--- src/rtl/ram_req_seq.sv ---
// DCJ11 RAM request sequencer: turns bus read/write request levels into single
// PSRAM controller commands, with read timeout and post-write idle gap.
module ram_req_seq #(
  parameter int RD_TIMEOUT = 48,
  parameter int WR_GAP     = 4
) (
  input  logic        clk_x3,
  input  logic        rstb,
  input  logic        calib,
  input  logic [21:0] ram_addr,
  input  logic        ram_read,
  input  logic        ram_write,
  input  logic        ram_byte,
  input  logic [15:0] ram_wdata,
  output logic [15:0] ram_rdata,
  output logic        rd_done,
  output logic        busy,
  output logic        err,
  output logic        cmd_en,
  output logic        cmd,
  output logic [20:0] cmd_addr,
  output logic [15:0] wr_data,
  output logic [1:0]  data_mask,
  input  logic        rd_valid,
  input  logic [15:0] rd_data
);

  // state   | meaning
  // INIT    | waiting for controller calibration; requests stay pending
  // IDLE    | dispatch pending read (priority) or pending write
  // RD_CMD  | one-cycle read command strobe
  // RD_WAIT | waiting for rd_valid or timeout
  // WR_CMD  | one-cycle write command strobe
  // WR_GAP  | mandatory idle cycles after a write
  typedef enum logic [2:0] {
    INIT, IDLE, RD_CMD, RD_WAIT, WR_CMD, WR_GAP_ST
  } state_t;

  localparam int TO_W  = $clog2(RD_TIMEOUT + 1);
  localparam int GAP_W = (WR_GAP > 1) ? $clog2(WR_GAP + 1) : 1;

  state_t state, state_nxt;

  logic             wr_s1, wr_s2, wr_s3;
  logic             rd_q;
  logic             wr_edge, rd_edge;
  logic             pend_rd, pend_wr;
  logic [21:0]      pend_rd_addr, pend_wr_addr;
  logic [15:0]      pend_wdata;
  logic             pend_byte;
  logic [TO_W-1:0]  to_cnt;
  logic [GAP_W-1:0] gap_cnt;
  logic             to_hit;
  logic             go_rd, go_wr;

  assign wr_edge = wr_s2 & ~wr_s3;
  assign rd_edge = ram_read & ~rd_q;
  assign to_hit  = (to_cnt == TO_W'(RD_TIMEOUT - 1));
  assign go_rd   = (state == IDLE) && (state_nxt == RD_CMD);
  assign go_wr   = (state == IDLE) && (state_nxt == WR_CMD);
  assign busy    = ((state != IDLE) && (state != INIT)) || pend_rd || pend_wr;

  always_ff @(posedge clk_x3) begin
    if (rstb) state <= INIT;
    else      state <= state_nxt;
  end

  always_comb begin
    state_nxt = state;
    cmd_en    = 1'b0;
    case (state)
      INIT:    if (calib) state_nxt = IDLE;
      IDLE: begin
        // calib loss is only acted on between commands
        if (!calib)       state_nxt = INIT;
        else if (pend_rd) state_nxt = RD_CMD;
        else if (pend_wr) state_nxt = WR_CMD;
      end
      RD_CMD: begin
        cmd_en    = 1'b1;
        state_nxt = RD_WAIT;
      end
      RD_WAIT:   if (rd_valid || to_hit) state_nxt = IDLE;
      WR_CMD: begin
        cmd_en    = 1'b1;
        state_nxt = WR_GAP_ST;
      end
      WR_GAP_ST: if (gap_cnt == '0) state_nxt = IDLE;
      default:   state_nxt = INIT;
    endcase
  end

  always_ff @(posedge clk_x3) begin
    if (rstb) begin
      wr_s1        <= 1'b0;
      wr_s2        <= 1'b0;
      wr_s3        <= 1'b0;
      rd_q         <= 1'b0;
      pend_rd      <= 1'b0;
      pend_wr      <= 1'b0;
      pend_rd_addr <= '0;
      pend_wr_addr <= '0;
      pend_wdata   <= '0;
      pend_byte    <= 1'b0;
      to_cnt       <= '0;
      gap_cnt      <= '0;
      ram_rdata    <= '0;
      rd_done      <= 1'b0;
      err          <= 1'b0;
      cmd          <= 1'b0;
      cmd_addr     <= '0;
      wr_data      <= '0;
      data_mask    <= '0;
    end else begin
      wr_s1   <= ram_write;
      wr_s2   <= wr_s1;
      wr_s3   <= wr_s2;
      rd_q    <= ram_read;
      rd_done <= 1'b0;

      // pending flags clear as the command registers load; a same-cycle
      // new edge wins so it is never lost
      if (go_rd) pend_rd <= 1'b0;
      if (go_wr) pend_wr <= 1'b0;
      if (rd_edge) begin
        pend_rd      <= 1'b1;
        pend_rd_addr <= ram_addr;
      end
      if (wr_edge) begin
        pend_wr      <= 1'b1;
        pend_wr_addr <= ram_addr;
        pend_wdata   <= ram_wdata;
        pend_byte    <= ram_byte;
      end

      if (go_rd) begin
        cmd      <= 1'b0;
        cmd_addr <= pend_rd_addr[21:1];
      end
      if (go_wr) begin
        cmd      <= 1'b1;
        cmd_addr <= pend_wr_addr[21:1];
        if (pend_byte) begin
          wr_data   <= {pend_wdata[7:0], pend_wdata[7:0]};
          data_mask <= pend_wr_addr[0] ? 2'b01 : 2'b10;
        end else begin
          wr_data   <= pend_wdata;
          data_mask <= 2'b00;
        end
      end

      if (state == RD_CMD)
        to_cnt <= '0;
      else if ((state == RD_WAIT) && (to_cnt != '1))
        to_cnt <= to_cnt + 1'b1;

      if (state == RD_WAIT) begin
        if (rd_valid) begin
          ram_rdata <= rd_data;
          rd_done   <= 1'b1;
        end else if (to_hit) begin
          ram_rdata <= 16'hFFFF;
          err       <= 1'b1;
          rd_done   <= 1'b1;
        end
      end

      if (state == WR_CMD)
        gap_cnt <= GAP_W'(WR_GAP - 1);
      else if ((state == WR_GAP_ST) && (gap_cnt != '0))
        gap_cnt <= gap_cnt - 1'b1;
    end
  end

endmodule

--- config.mk ---
export PLATFORM = asap7
export DESIGN_NAME = ram_req_seq
export DESIGN_NICKNAME = d
export VERILOG_FILES = /design/src/rtl/ram_req_seq.sv
export SDC_FILE = /design/constraint.sdc
export NUM_CORES = 1
export LEC_CHECK = 0
export ABC_AREA = 1
export ABC_CLOCK_PERIOD_IN_PS = 190
export BUFFER_PORTS_ARGS = -buffer_cell BUFx2_ASAP7_75t_R
export CAP_MARGIN = 5
export CORE_ASPECT_RATIO = 0.75
export CORE_MARGIN = 1
export CORE_UTILIZATION = 37
export CORNER = BC
export DETAILED_ROUTE_END_ITERATION = 8
export GPL_TIMING_DRIVEN = 0
export HOLD_SLACK_MARGIN = 10.0
export PLACE_DENSITY = 0.62
export SETUP_SLACK_MARGIN = 20.0
export SYNTH_ARGS = -nofsm -noshare
export SYNTH_HDL_FRONTEND = slang
export SYNTH_SLANG_ARGS = --single-unit
--- constraint.sdc ---
# times in ps, capacitances in fF
create_clock -name clk_x3 -period 190 [get_ports clk_x3]
set_input_delay 9.5 -clock clk_x3 [delete_from_list [all_inputs] [get_ports clk_x3]]
set_output_delay 9.5 -clock clk_x3 [all_outputs]
set_load 2 [all_outputs]
; Word-level counts from Yosys, hierarchy flattened
; Index checks and enable logic that the tools add are counted.
[totals]
register_bits = 137
output_inout_bits = 60
in_bits = 61
wordCells = 86
[op_classes]
reduce_logical = 23
add_sub_neg = 2
eq_ne = 10
bitwise = 6
n_mux = 24
[ops]
columns = cell, count
row1 = two-way mux 16 bit, 3
row2 = two-way mux 21 bit, 2
row3 = two-way mux 3 bit, 6
row4 = one-hot mux 3 bit (6 select lines), 1
row5 = nonzero test 2 bit, 5
row6 = "== test 3 x 2 -> 1 bit, second input constant", 3
row7 = "== test 3 bit, second input constant", 3
row8 = two-way mux 1 bit, 8
row9 = two-way mux 2 bit, 4
row10 = OR reduction 2 bit, 4
row11 = "adder 6 x 1 -> 6 bit, second input constant", 1
row12 = "== test 6 bit, second input constant", 1
row13 = logical NOT 3 bit, 2
row14 = "inequality test 6 bit, second input constant", 1
row15 = nonzero test 3 bit, 2
row16 = logical AND 1 bit, 5
row17 = NOT 1 bit, 4
row18 = "== test 3 x 1 -> 1 bit, second input constant", 1
row19 = logical OR 1 bit, 3
row20 = "inequality test 3 x 1 -> 1 bit, second input constant", 1
row21 = AND reduction 3 bit, 1
row22 = "subtractor 3 x 1 -> 3 bit, second input constant", 1
row23 = bitwise AND 1 bit, 2
row24 = AND reduction 2 bit, 1

; Depth between registers and ports, before layout
; Gate-level depths: netlist (run 1).
[depth]
ltp_word = 8
mapped_depth = 8

; Least setup slack after synthesis (run 1)
; OpenSTA, ideal clock, no wires.
[synth_timing]
path_kind = register to register
start = reg state[1]
end = reg ram_rdata[12]
slack_ps = 15.1
required_ps = 175.0
path_stages_with_launch = 8
arrival_ps = 159.9
n_path_buf = 1
synth_period_minus_slack_ps = 174.9
path_cell_list = DFFHQNx1 -> INVx3 -> NAND3x1 -> INVx2 -> NAND2x2 -> BUFx6f -> OAI21x1 -> AOI21x1
[synth_between]
elab_chain_cells = 2
[synth_lines]
columns = item, line_no
row1 = start: declaration, 42  ; state_t state, state_nxt;
row2 = start signal: assignment, 65  ; else state <= state_nxt;
row3 = == test 3 x 2 -> 1 bit, 157  ; if (state == RD_WAIT) begin
row4 = AND reduction 2 bit (no line), n/a
row5 = end signal: assignment, 159  ; ram_rdata <= rd_data;
row6 = end: declaration, 15  ; output logic [15:0] ram_rdata,
; Every way passes these cells.
; A chain may end at the register's enable or synchronous reset.

; Final worst setup path (run 1)
[layout_timing]
start = reg state[2]
end = out cmd_en
[layout_between]
elab_chain_cells = 3
elab_cells_between_ends = 4
[layout_lines]
columns = item, line_no
row1 = == test 3 x 2 -> 1 bit or == test 3 bit (tied branches), 71  ; case (state)
row2 = OR reduction 2 bit (no line) (*), n/a
row3 = two-way mux 1 bit (*), 71
row4 = end: declaration, 19  ; output logic cmd_en,
; Every way passes the cells marked *; elsewhere a longest branch is shown, timed or not.

==> results of run 1 <==
==> synth_stat cells <==
library cell / n
BUFx6f: 6
NOR3x1: 21
AOI21x1: 99
NAND2x1: 61
OA21x2: 37
OA211x2: 16
NOR2x2: 2
NOR2x1: 61
AND2x2: 8
OAI21x1: 22
OR4x1: 1
XOR2x2: 4
BUFx5: 1
DFFHQNx1: 136
INVx3: 1
BUFx3: 4
INVx2: 2
OR2x2: 3
NAND3x1: 2
NAND2x2: 3
AND3x1: 3
AO21x1: 56
AOI211x1: 1
XNOR2x2: 1
INVx1: 98
BUFx2: 30
==> through the flow <==
stage	instance area (um^2)	power, W	setup TNS, ps
2_1_floorplan	90.0	0.00138	0
3_3_place_gp	102	0.00144	0
3_5_place_dp	102	0.00144	0
4_1_cts	126	0.00287	0
5_1_grt	134	0.00296	-2.49
6_report	134	0.00290	0
==> critical path: stages, from the launching register on <==
cell and delay (ps):
DFFHQNx2 48, BUFx6f 18, AND3x4 18, OR2x2 16
BUFx3 13
==> repair_timing <==
item,CTS,global route
hold endpoints to repair,89,35
pin swaps,12,42
gates resized for setup,52,30
setup buffers,21,10
hold buffers,193,80
cloned,5,1
setup endpoints to repair,57,78
==> how the worst min path moves through the flow <==
stage | depth (start not counted) | slack (ps) | endpoint
after floorplan | 1 | 12 | rd_q
after global placement | 2 | 24 | wr_s1
after detailed placement | 2 | 24 | wr_s1
after CTS | 5 | -18 | ram_rdata[9]
after global routing | 6 | 10 | pend_rd_addr[2]
final | 6 | 11 | pend_wr_addr[0]
==> sequential cells by signal (all words and copies together) (netlist names) <==
name,cells
wr_s3,1
pend_wr_addr,22
to_cnt,6
pend_rd,1
cmd_addr,21
pend_byte,1
wr_data,16
wr_s1,1
rd_done,1
rd_q,1
cmd,1
gap_cnt,3
pend_wdata,16
pend_wr,1
ram_rdata,16
wr_s2,1
err,1
data_mask,2
state,3
pend_rd_addr,21
==> area by class of cell <==
cell class | instances | area (um^2)
well taps | 98 | 2.86
clock buffers | 23 | 5.42
plain buffers | 41 | 4.18
multi-input cells | 401 | 43.8
fillers | 1179 | 103
flip-flops and latches | 136 | 39.7
inverters | 101 | 4.59
clock inverters | 9 | 0.831
repair buffers | 430 | 33.0
==> layout by cell type, fill, tap and decap left out, drive strengths merged <==
master / netlist / layout
AND2: 8 / 8
AND3: 3 / 3
AO21: 56 / 56
AOI21: 99 / 99
AOI211: 1 / 1
BUF: 41 / 494
DFFHQN: 136 / 136
INV: 101 / 110
NAND2: 64 / 64
NAND3: 2 / 2
NOR2: 63 / 63
NOR3: 21 / 21
OA21: 37 / 37
OA211: 16 / 16
OAI21: 22 / 22
OR2: 3 / 3
OR4: 1 / 1
XNOR2: 1 / 1
XOR2: 4 / 4
==> metal layers <==
layer	share of wire, %	GRT usage, %
M6	0	0
M7	0	0
M5	3.9	2.84
M3	45	14.7
M2	43	20.7
M4	8.2	2.71
==> report_power, final <==
group	switching [W]	internal, W	total (W)
Combinational	0.000181	0.000215	0.000396
Clock	0.000497	0.000849	0.00135
Sequential	0.0000306	0.00113	0.00116
Total	0.000708	0.00219	0.00290
==> cell families (layout without fill, tap and decap cells) <==
group | count (synthesis) | after routing
and+or+nand+nor | 165 | 165
AOI/OAI and AO/OA | 231 | 231
xor gates and xnor gates | 5 | 5
buffers and inverters | 142 | 604
DFF | 136 | 136
==> results.sh, run 1 <==
export IMPL_status="complete, no violations"
export IMPL_post_route_util_pct=56.7
export IMPL_yosys_top_cells_area="DFFHQNx1 (44%), AOI21x1 (13%), NAND2x1 (5.9%)"
export IMPL_vias_per_cell=5.97
export IMPL_fin_nets=1189
export IMPL_cts_sinks=136
export IMPL_placementRows=49
export IMPL_synthDistinctLibCells=26
export IMPL_drive_gt1_share_pct=54.1
export IMPL_fin_crit_ps=186
export IMPL_syn_to_final_growth_pct=49.8
export IMPL_fin_ws_ps=3.53
export IMPL_min_from="rstb"
export IMPL_vias=7397
export IMPL_powerDensity_nw_per_um2=21600
export IMPL_p_leak_nw=88.2
export IMPL_drt_iter0_markers=115
export IMPL_die_width_um=20.0
export IMPL_num_antenna_cells=0
export IMPL_synth_xor_area_share_pct=0.894
export IMPL_r2r_end="cmd_addr[10]"
export IMPL_drt_m2_wl_um=943
export IMPL_syn_num_nets=740
export IMPL_fp_dieArea_um2=309
export IMPL_finalClockSkew_ps=3.70
export IMPL_synth_compound_area_share_pct=27.7
export IMPL_worst_ir_drop_vdd_mv=9.98
export IMPL_first_pass_iters=4
export IMPL_cap_viol_max_count=0
export IMPL_arrival_ps=177
export IMPL_setup_viol=0
export IMPL_grt_pass1_wl_mm=3.31
export IMPL_crit_required_ps=181
export IMPL_track_usage_pct=8.33
export IMPL_port_buffers=120
export IMPL_yosys_area_share_simple_pct=18.3
export IMPL_dp_cells=897
export IMPL_grt_overflow=0
export IMPL_drc=0
export IMPL_htree_levels=4
export IMPL_synth_area_um2=89.7
export IMPL_r2r_slack_ps=4
export IMPL_synth_adder_area_share_pct=0
export IMPL_cts_tree="done"
export IMPL_ant_nets=0
export IMPL_m4_length_um=182
export IMPL_wl_m3_mm=1.00
export IMPL_hold_viol_final=0
export IMPL_cts_root_buffer="BUFx4"
export IMPL_slew_headroom_pct=80.1
export IMPL_design_core_area_um2=237
export IMPL_rr_worst_depth=8
export IMPL_cp_max_fo=4
export IMPL_grt_max_degree=17
export IMPL_clockBufferDepth=2
export IMPL_max_clock_freq_mhz=5360
export IMPL_hold_class="primary input to register"
export IMPL_fp_dieH_um=15.5
export IMPL_post_drt_wl_per_cell_um=1.79
export IMPL_slew_violations=0
export IMPL_cp_start_kind="register"
export IMPL_hpwlAfterDp_mm=1.38
export IMPL_pre_cts_slack_ps=2.38
export IMPL_clk_latency_ps=63
export IMPL_synth_area_leader_cell="DFFHQNx1"
export IMPL_wl_mm=2.22
export IMPL_synth_seq_cells=136
export IMPL_fin_cells=1239
export IMPL_synth_comb_area_leader="compound AO/OA/AOI/OAI gates"
export IMPL_ys_seq_area_share_pct=44.2
export IMPL_cts_buffers=17
export IMPL_rr_startpoint="state[1]"
export IMPL_synth_top_cell_area_share_pct=44.2
export IMPL_rsz0062_at_grt="yes"
export IMPL_fin_hold_ws_ps=10.9
export IMPL_first_global_vias=6808
export IMPL_place_gp_congestion=0.552
export IMPL_ios=121
export IMPL_initial_core_util_pct=37.8
export IMPL_syn_area_per_cell_um2=0.132
export IMPL_ys_warn_count=1
export IMPL_cp_startpoint="state[2]"
export IMPL_clk_pin_slew_ps=13
export IMPL_netlist_instances=679
export IMPL_end_kind="primary output"
export IMPL_worst_pin_slew_ps=63.7
export IMPL_fin_crit_sh_pct=98.1
export IMPL_critPathKind="register to primary output"
export IMPL_cp_endpoint="cmd_en"
Note: power is estimated with default switching activity, not from simulation.
==> run 2: changes to the inputs <==
BUFFER_PORTS_ARGS = -buffer_cell BUFx4_ASAP7_75t_R   (was -buffer_cell BUFx2_ASAP7_75t_R)
==> results.sh, run 2 (synthesis gave the netlist of run 1 again) <==
export IMPL_crit_required_ps=181
export IMPL_m4_length_um=163
export IMPL_clockBufferDepth=2
export IMPL_path_cells="INVx4, AND3x4, OR2x2, BUFx6f"
export IMPL_drc=0
export IMPL_cp_max_fo=6
export IMPL_fin_crit_ps=187
export IMPL_drive_gt1_share_pct=50.2
export IMPL_status="complete, no violations"
export IMPL_syn_to_final_growth_pct=46.5
export IMPL_htree_levels=4
export IMPL_clk_pin_slew_ps=12
export IMPL_p_int_w=0.00206
export IMPL_initial_core_util_pct=37.8
export IMPL_slew_violations=0
export IMPL_rsz0062_at_grt="yes"
export IMPL_ant_nets=0
export IMPL_fillers=1233
export IMPL_powerDensity_nw_per_um2=20600
export IMPL_cap_viol_max_count=0
export IMPL_arrival_ps=178
export IMPL_power_frac_seq_pct=42.9
export IMPL_power_switching_share_pct=24.0
export IMPL_track_usage_pct=8.29
export IMPL_cp_slowest_cell="DFFHQNx2"
export IMPL_drt_m2_wl_um=968
export IMPL_post_drt_wl_per_cell_um=1.81
export IMPL_first_pass_iters=4
export IMPL_hpwlAfterDp_mm=1.38
export IMPL_setup_viol=0
export IMPL_dp_cells=897
export IMPL_largest_register="pend_wr_addr"
export IMPL_cp_start_kind="register"
export IMPL_fin_cells=1183
export IMPL_largest_reg_flops=22
export IMPL_cts_root_buffer="BUFx4"
export IMPL_placementRows=49
export IMPL_fin_nets=1134
export IMPL_grt_overflow=0
export IMPL_total_power_w=0.00270
export IMPL_first_global_vias=6661
export IMPL_pre_cts_slack_ps=0.409
export IMPL_cts_tree="done"
export IMPL_slew_headroom_pct=80.0
export IMPL_cpPeakStageDelay_ps=54
export IMPL_port_buffers=120
export IMPL_final_common_cell="BUFx2"
export IMPL_fin_crit_sh_pct=98.6
export IMPL_hold_viol_final=0
export IMPL_grt_pass1_wl_mm=3.29
export IMPL_cts_sinks=136
export IMPL_top_usage_layer="M2"
export IMPL_vias_per_cell=6.07
export IMPL_num_antenna_cells=0
export IMPL_critPathTopFamily="flip-flops"
export IMPL_power_frac_comb_pct=14.3
export IMPL_fp_dieArea_um2=309
export IMPL_grt_max_degree=17
export IMPL_dpl_instance_area_um2=105
export IMPL_ios=121
export IMPL_worst_pin_slew_ps=64.1
export IMPL_die_width_um=20.0
export IMPL_end_kind="primary output"
export IMPL_biggestRegsByFlops="pend_wr_addr x22, cmd_addr x21, pend_rd_addr x21"
export IMPL_grtUsagem3_pct=14.7
export IMPL_final_cell_mix="BUFx2 (252), DFFHQNx1 (132), BUFx4 (119)"
export IMPL_worst_ir_drop_vdd_mv=6.88
export IMPL_hold_class="primary input to register"
export IMPL_max_clock_freq_mhz=5340
export IMPL_final_area_um2=131
export IMPL_vias=7180
export IMPL_fin_hold_ws_ps=12.1
export IMPL_m4_usage_pct=2.85
export IMPL_p_leak_nw=85.7
export IMPL_place_gp_congestion=0.561
export IMPL_fp_dieH_um=15.5
export IMPL_wl_mm=2.15
export IMPL_cts_buffers=17
export IMPL_clk_latency_ps=63
export IMPL_m2_usage_pct=20.8
export IMPL_power_switching_w=0.000648
export IMPL_pwr_share_clk_pct=42.8
export IMPL_wl_m3_um=951
export IMPL_drt_iter0_markers=92
export IMPL_critPathKind="register to primary output"
export IMPL_finalClockSkew_ps=3.66
export IMPL_cp_num_buf_inv=2
export IMPL_design_core_area_um2=237
export IMPL_fin_ws_ps=2.57
## run 2: area by class of cell
class                   instances  area, um^2  share of cell area [%]
multi-input cells             401        43.0                    32.7
plain buffers                  41        4.14                    3.15
flip-flops and latches        136        39.7                    30.2
inverters                     101        4.56                    3.47
clock buffers                  27        4.91                    3.74
well taps                      98        2.86                    2.17
repair buffers                375        31.9                    24.3
clock inverters                 4       0.321                   0.244
## run 2: repair_timing
action,4_1_cts,5_1_grt
hold buffers,191,37
hold endpoints to repair,87,26
cloned,3,2
resized for setup,27,33
pin swaps,9,15
setup buffers,16,6
endpoints found under the setup margin,57,83
## run 2: final timing paths
path	startpoint	end	slack, ps	cells after the start
worst max-delay path	state[1]	cmd_en	3	4
worst min-delay path	ram_addr[18]	pend_wr_addr[18]	12	7
worst max register to register	state[1]	cmd_addr[19]	3	8
worst min register to register	wr_s1	wr_s2	33	1
## run 2: power groups by stage
stage,combinational [W],clock (W),sequential (W)
floorplan,0.000186,0,0.00119
global placement,0.000266,0,0.00119
detailed placement,0.000266,0,0.00119
CTS,0.000359,0.00116,0.00116
global route,0.000404,0.00120,0.00116
finish,0.000387,0.00116,0.00116
## run 2: metrics by stage
step | TNS (ps) | utilization (%)
floorplan | 0 | -
global placement | 0 | 44.3
detailed placement | 0 | 44.3
CTS | 0 | 53.5
global route | -26.8 | 55.4
finish | 0 | 55.4
## run 2: routing by layer
| layer | share of wire (%) | vias up |
|---|---|---|
| M7 | 0 | - |
| M6 | 0 | 0 |
| M5 | 2.9 | 0 |
| M4 | 7.6 | 77 |
| M3 | 44 | 324 |
| M2 | 45 | 3811 |
| M1 | - | 2968 |
## run 2: worst register-to-register path: cells and delay by family (launching register included)
| kind | cells | stage delay [ps] |
|---|---|---|
| AO/OA/AOI/OAI | 2 | 35 |
| buffers and inverters | 3 | 52 |
| flip-flops | 1 | 54 |
| AND/OR/NAND/NOR | 3 | 35 |
==> run 3: changes to the inputs <==
REMOVE_ABC_BUFFERS = 1   (was unset)
==> results.sh, run 3 (synthesis gave the netlist of run 1 again) <==
export IMPL_clk_latency_ps=63
export IMPL_worst_ir_drop_vdd_mv=6.76
export IMPL_cpPeakStageDelay_ps=47
export IMPL_total_power_w=0.00296
export IMPL_fillers=1135
export IMPL_drt_iter0_markers=118
export IMPL_port_buffers=120
export IMPL_fin_crit_ps=189
export IMPL_p_int_w=0.00229
export IMPL_cp_max_fo=7
export IMPL_worst_pin_slew_ps=253
export IMPL_place_gp_congestion=0.517
export IMPL_die_width_um=20.0
export IMPL_max_clock_freq_mhz=5290
export IMPL_status="complete, no violations"
export IMPL_fin_ws_ps=0.855
export IMPL_power_frac_comb_pct=13.6
export IMPL_final_common_cell="BUFx2"
export IMPL_num_antenna_cells=0
export IMPL_cts_tree="done"
export IMPL_drc=0
export IMPL_arrival_ps=242
export IMPL_cp_slowest_cell="DFFHQNx2"
export IMPL_dpl_instance_area_um2=103
export IMPL_power_frac_seq_pct=39.2
export IMPL_path_cells="BUFx6f, BUFx3, NAND2x1, NOR2x1, NAND2x2, BUFx16f, AO21x1, AND2x2"
export IMPL_setup_tns_ps=0
export IMPL_clockBufferDepth=2
export IMPL_power_switching_share_pct=22.8
export IMPL_rsz0062_at_grt="yes"
export IMPL_fin_nets=1116
export IMPL_hold_class="primary input to register"
export IMPL_grt_overflow=0
export IMPL_crit_required_ps=242
export IMPL_multi_input_area_um2=43.7
export IMPL_drive_gt1_share_pct=49.3
export IMPL_setup_viol=0
export IMPL_slew_violations=0
export IMPL_placementRows=49
export IMPL_first_pass_iters=4
export IMPL_critPathKind="register to register"
export IMPL_fp_dieArea_um2=309
export IMPL_cap_viol_max_count=0
export IMPL_initial_core_util_pct=37.8
export IMPL_vias_per_cell=6.19
export IMPL_wl_mm=2.15
export IMPL_syn_to_final_growth_pct=47.7
export IMPL_track_usage_pct=8.30
export IMPL_power_switching_w=0.000676
export IMPL_largest_reg_flops=22
export IMPL_final_cell_mix="BUFx2 (230), DFFHQNx1 (133), BUFx4 (118)"
export IMPL_largest_register="pend_wr_addr"
export IMPL_htree_levels=4
export IMPL_ant_nets=0
export IMPL_cts_root_buffer="BUFx4"
export IMPL_powerDensity_nw_per_um2=22400
export IMPL_ios=121
export IMPL_post_drt_wl_per_cell_um=1.84
export IMPL_clk_pin_slew_ps=11
export IMPL_regArea_um2=39.7
export IMPL_hold_viol_final=0
export IMPL_hpwlAfterDp_mm=1.19
export IMPL_end_kind="register"
export IMPL_p_leak_nw=86.8
export IMPL_pwr_share_clk_pct=47.2
export IMPL_fp_dieH_um=15.5
export IMPL_pre_cts_slack_ps=-119
export IMPL_design_core_area_um2=237
export IMPL_first_global_vias=6935
export IMPL_cp_start_kind="register"
export IMPL_grt_pass1_wl_mm=3.33
export IMPL_final_area_um2=133
export IMPL_cts_sinks=136
export IMPL_biggestRegsByFlops="pend_wr_addr x22, cmd_addr x21, pend_rd_addr x21"
export IMPL_fin_crit_sh_pct=99.5
export IMPL_finalClockSkew_ps=4.54
export IMPL_cts_buffers=17
export IMPL_vias=7213
export IMPL_slew_headroom_pct=20.8
export IMPL_grt_max_degree=76
run 3: cell types whose count changed in the layout (fill, tap and decap cells not counted), moves of 3 or more:
cell     previous run  this run
INVx3               6         3
BUFx6f             22        17
BUFx4f              8         4
NAND2x1            50        56
INVx1              96        91
INVx2               1         4
BUFx24              0         3
NAND2x2            14        10
BUFx2             252       230
run 3: per-stage QoR:
stage	utilization [%]	instances	hold slack, ps
finish	55.9	1166	9.67
global route	55.9	1166	10.1
CTS	54.0	1117	-12.3
detailed placement	43.2	860	29.3
global placement	42.7	856	29.1
floorplan	-	638	4.23
run 3: area by class of cell:
cell class	count	area share [%]
Inverter	101	3.56
Tap cell	98	2.16
Clock inverter	3	0.396
Timing Repair Buffer	392	26.3
Multi-Input combinational cell	407	32.9
Clock buffer	29	4.70
Sequential cell	136	30.0
run 3: timing repair:
action	CTS	global route
gates resized for setup	41	15
setup buffers	30	7
hold buffers	188	40
pin swaps	11	28
endpoints found under the setup margin	124	83
endpoints found under the hold margin	86	25
gates cloned	7	2
run 3: critical path: cells and delay by family (launching register included):
kind / cells / cell delay (ps)
buffers and inverters: 3 / 53
AO/OA/AOI/OAI: 1 / 13
flip-flops: 1 / 47
AND/OR/NAND/NOR: 4 / 65
run 3: final timing paths:
path         cells after the start  slack [ps]     endpoint      from
max                              8         0.9      pend_wr  state[1]
max reg2reg                      8         0.9      pend_wr  state[1]
min                              4          10  cmd_addr[0]      rstb
min reg2reg                      1          35        wr_s2     wr_s1
run 3: per-layer routing:
metal	global-route usage, %	routed length (um)
M3	16.3	1020
M7	0	0
M4	3.14	166
M6	0	0
M5	2.41	61
M2	18.7	896
run 3: power groups by stage:
stage | clock network [W] | logic [W] | registers, W
after detailed placement | 0 | 0.000263 | 0.00119
after global routing | 0.00145 | 0.000417 | 0.00116
after global placement | 0 | 0.000260 | 0.00119
final | 0.00140 | 0.000403 | 0.00116
after CTS | 0.00141 | 0.000372 | 0.00116
after floorplan | 0 | 0.000164 | 0.00119
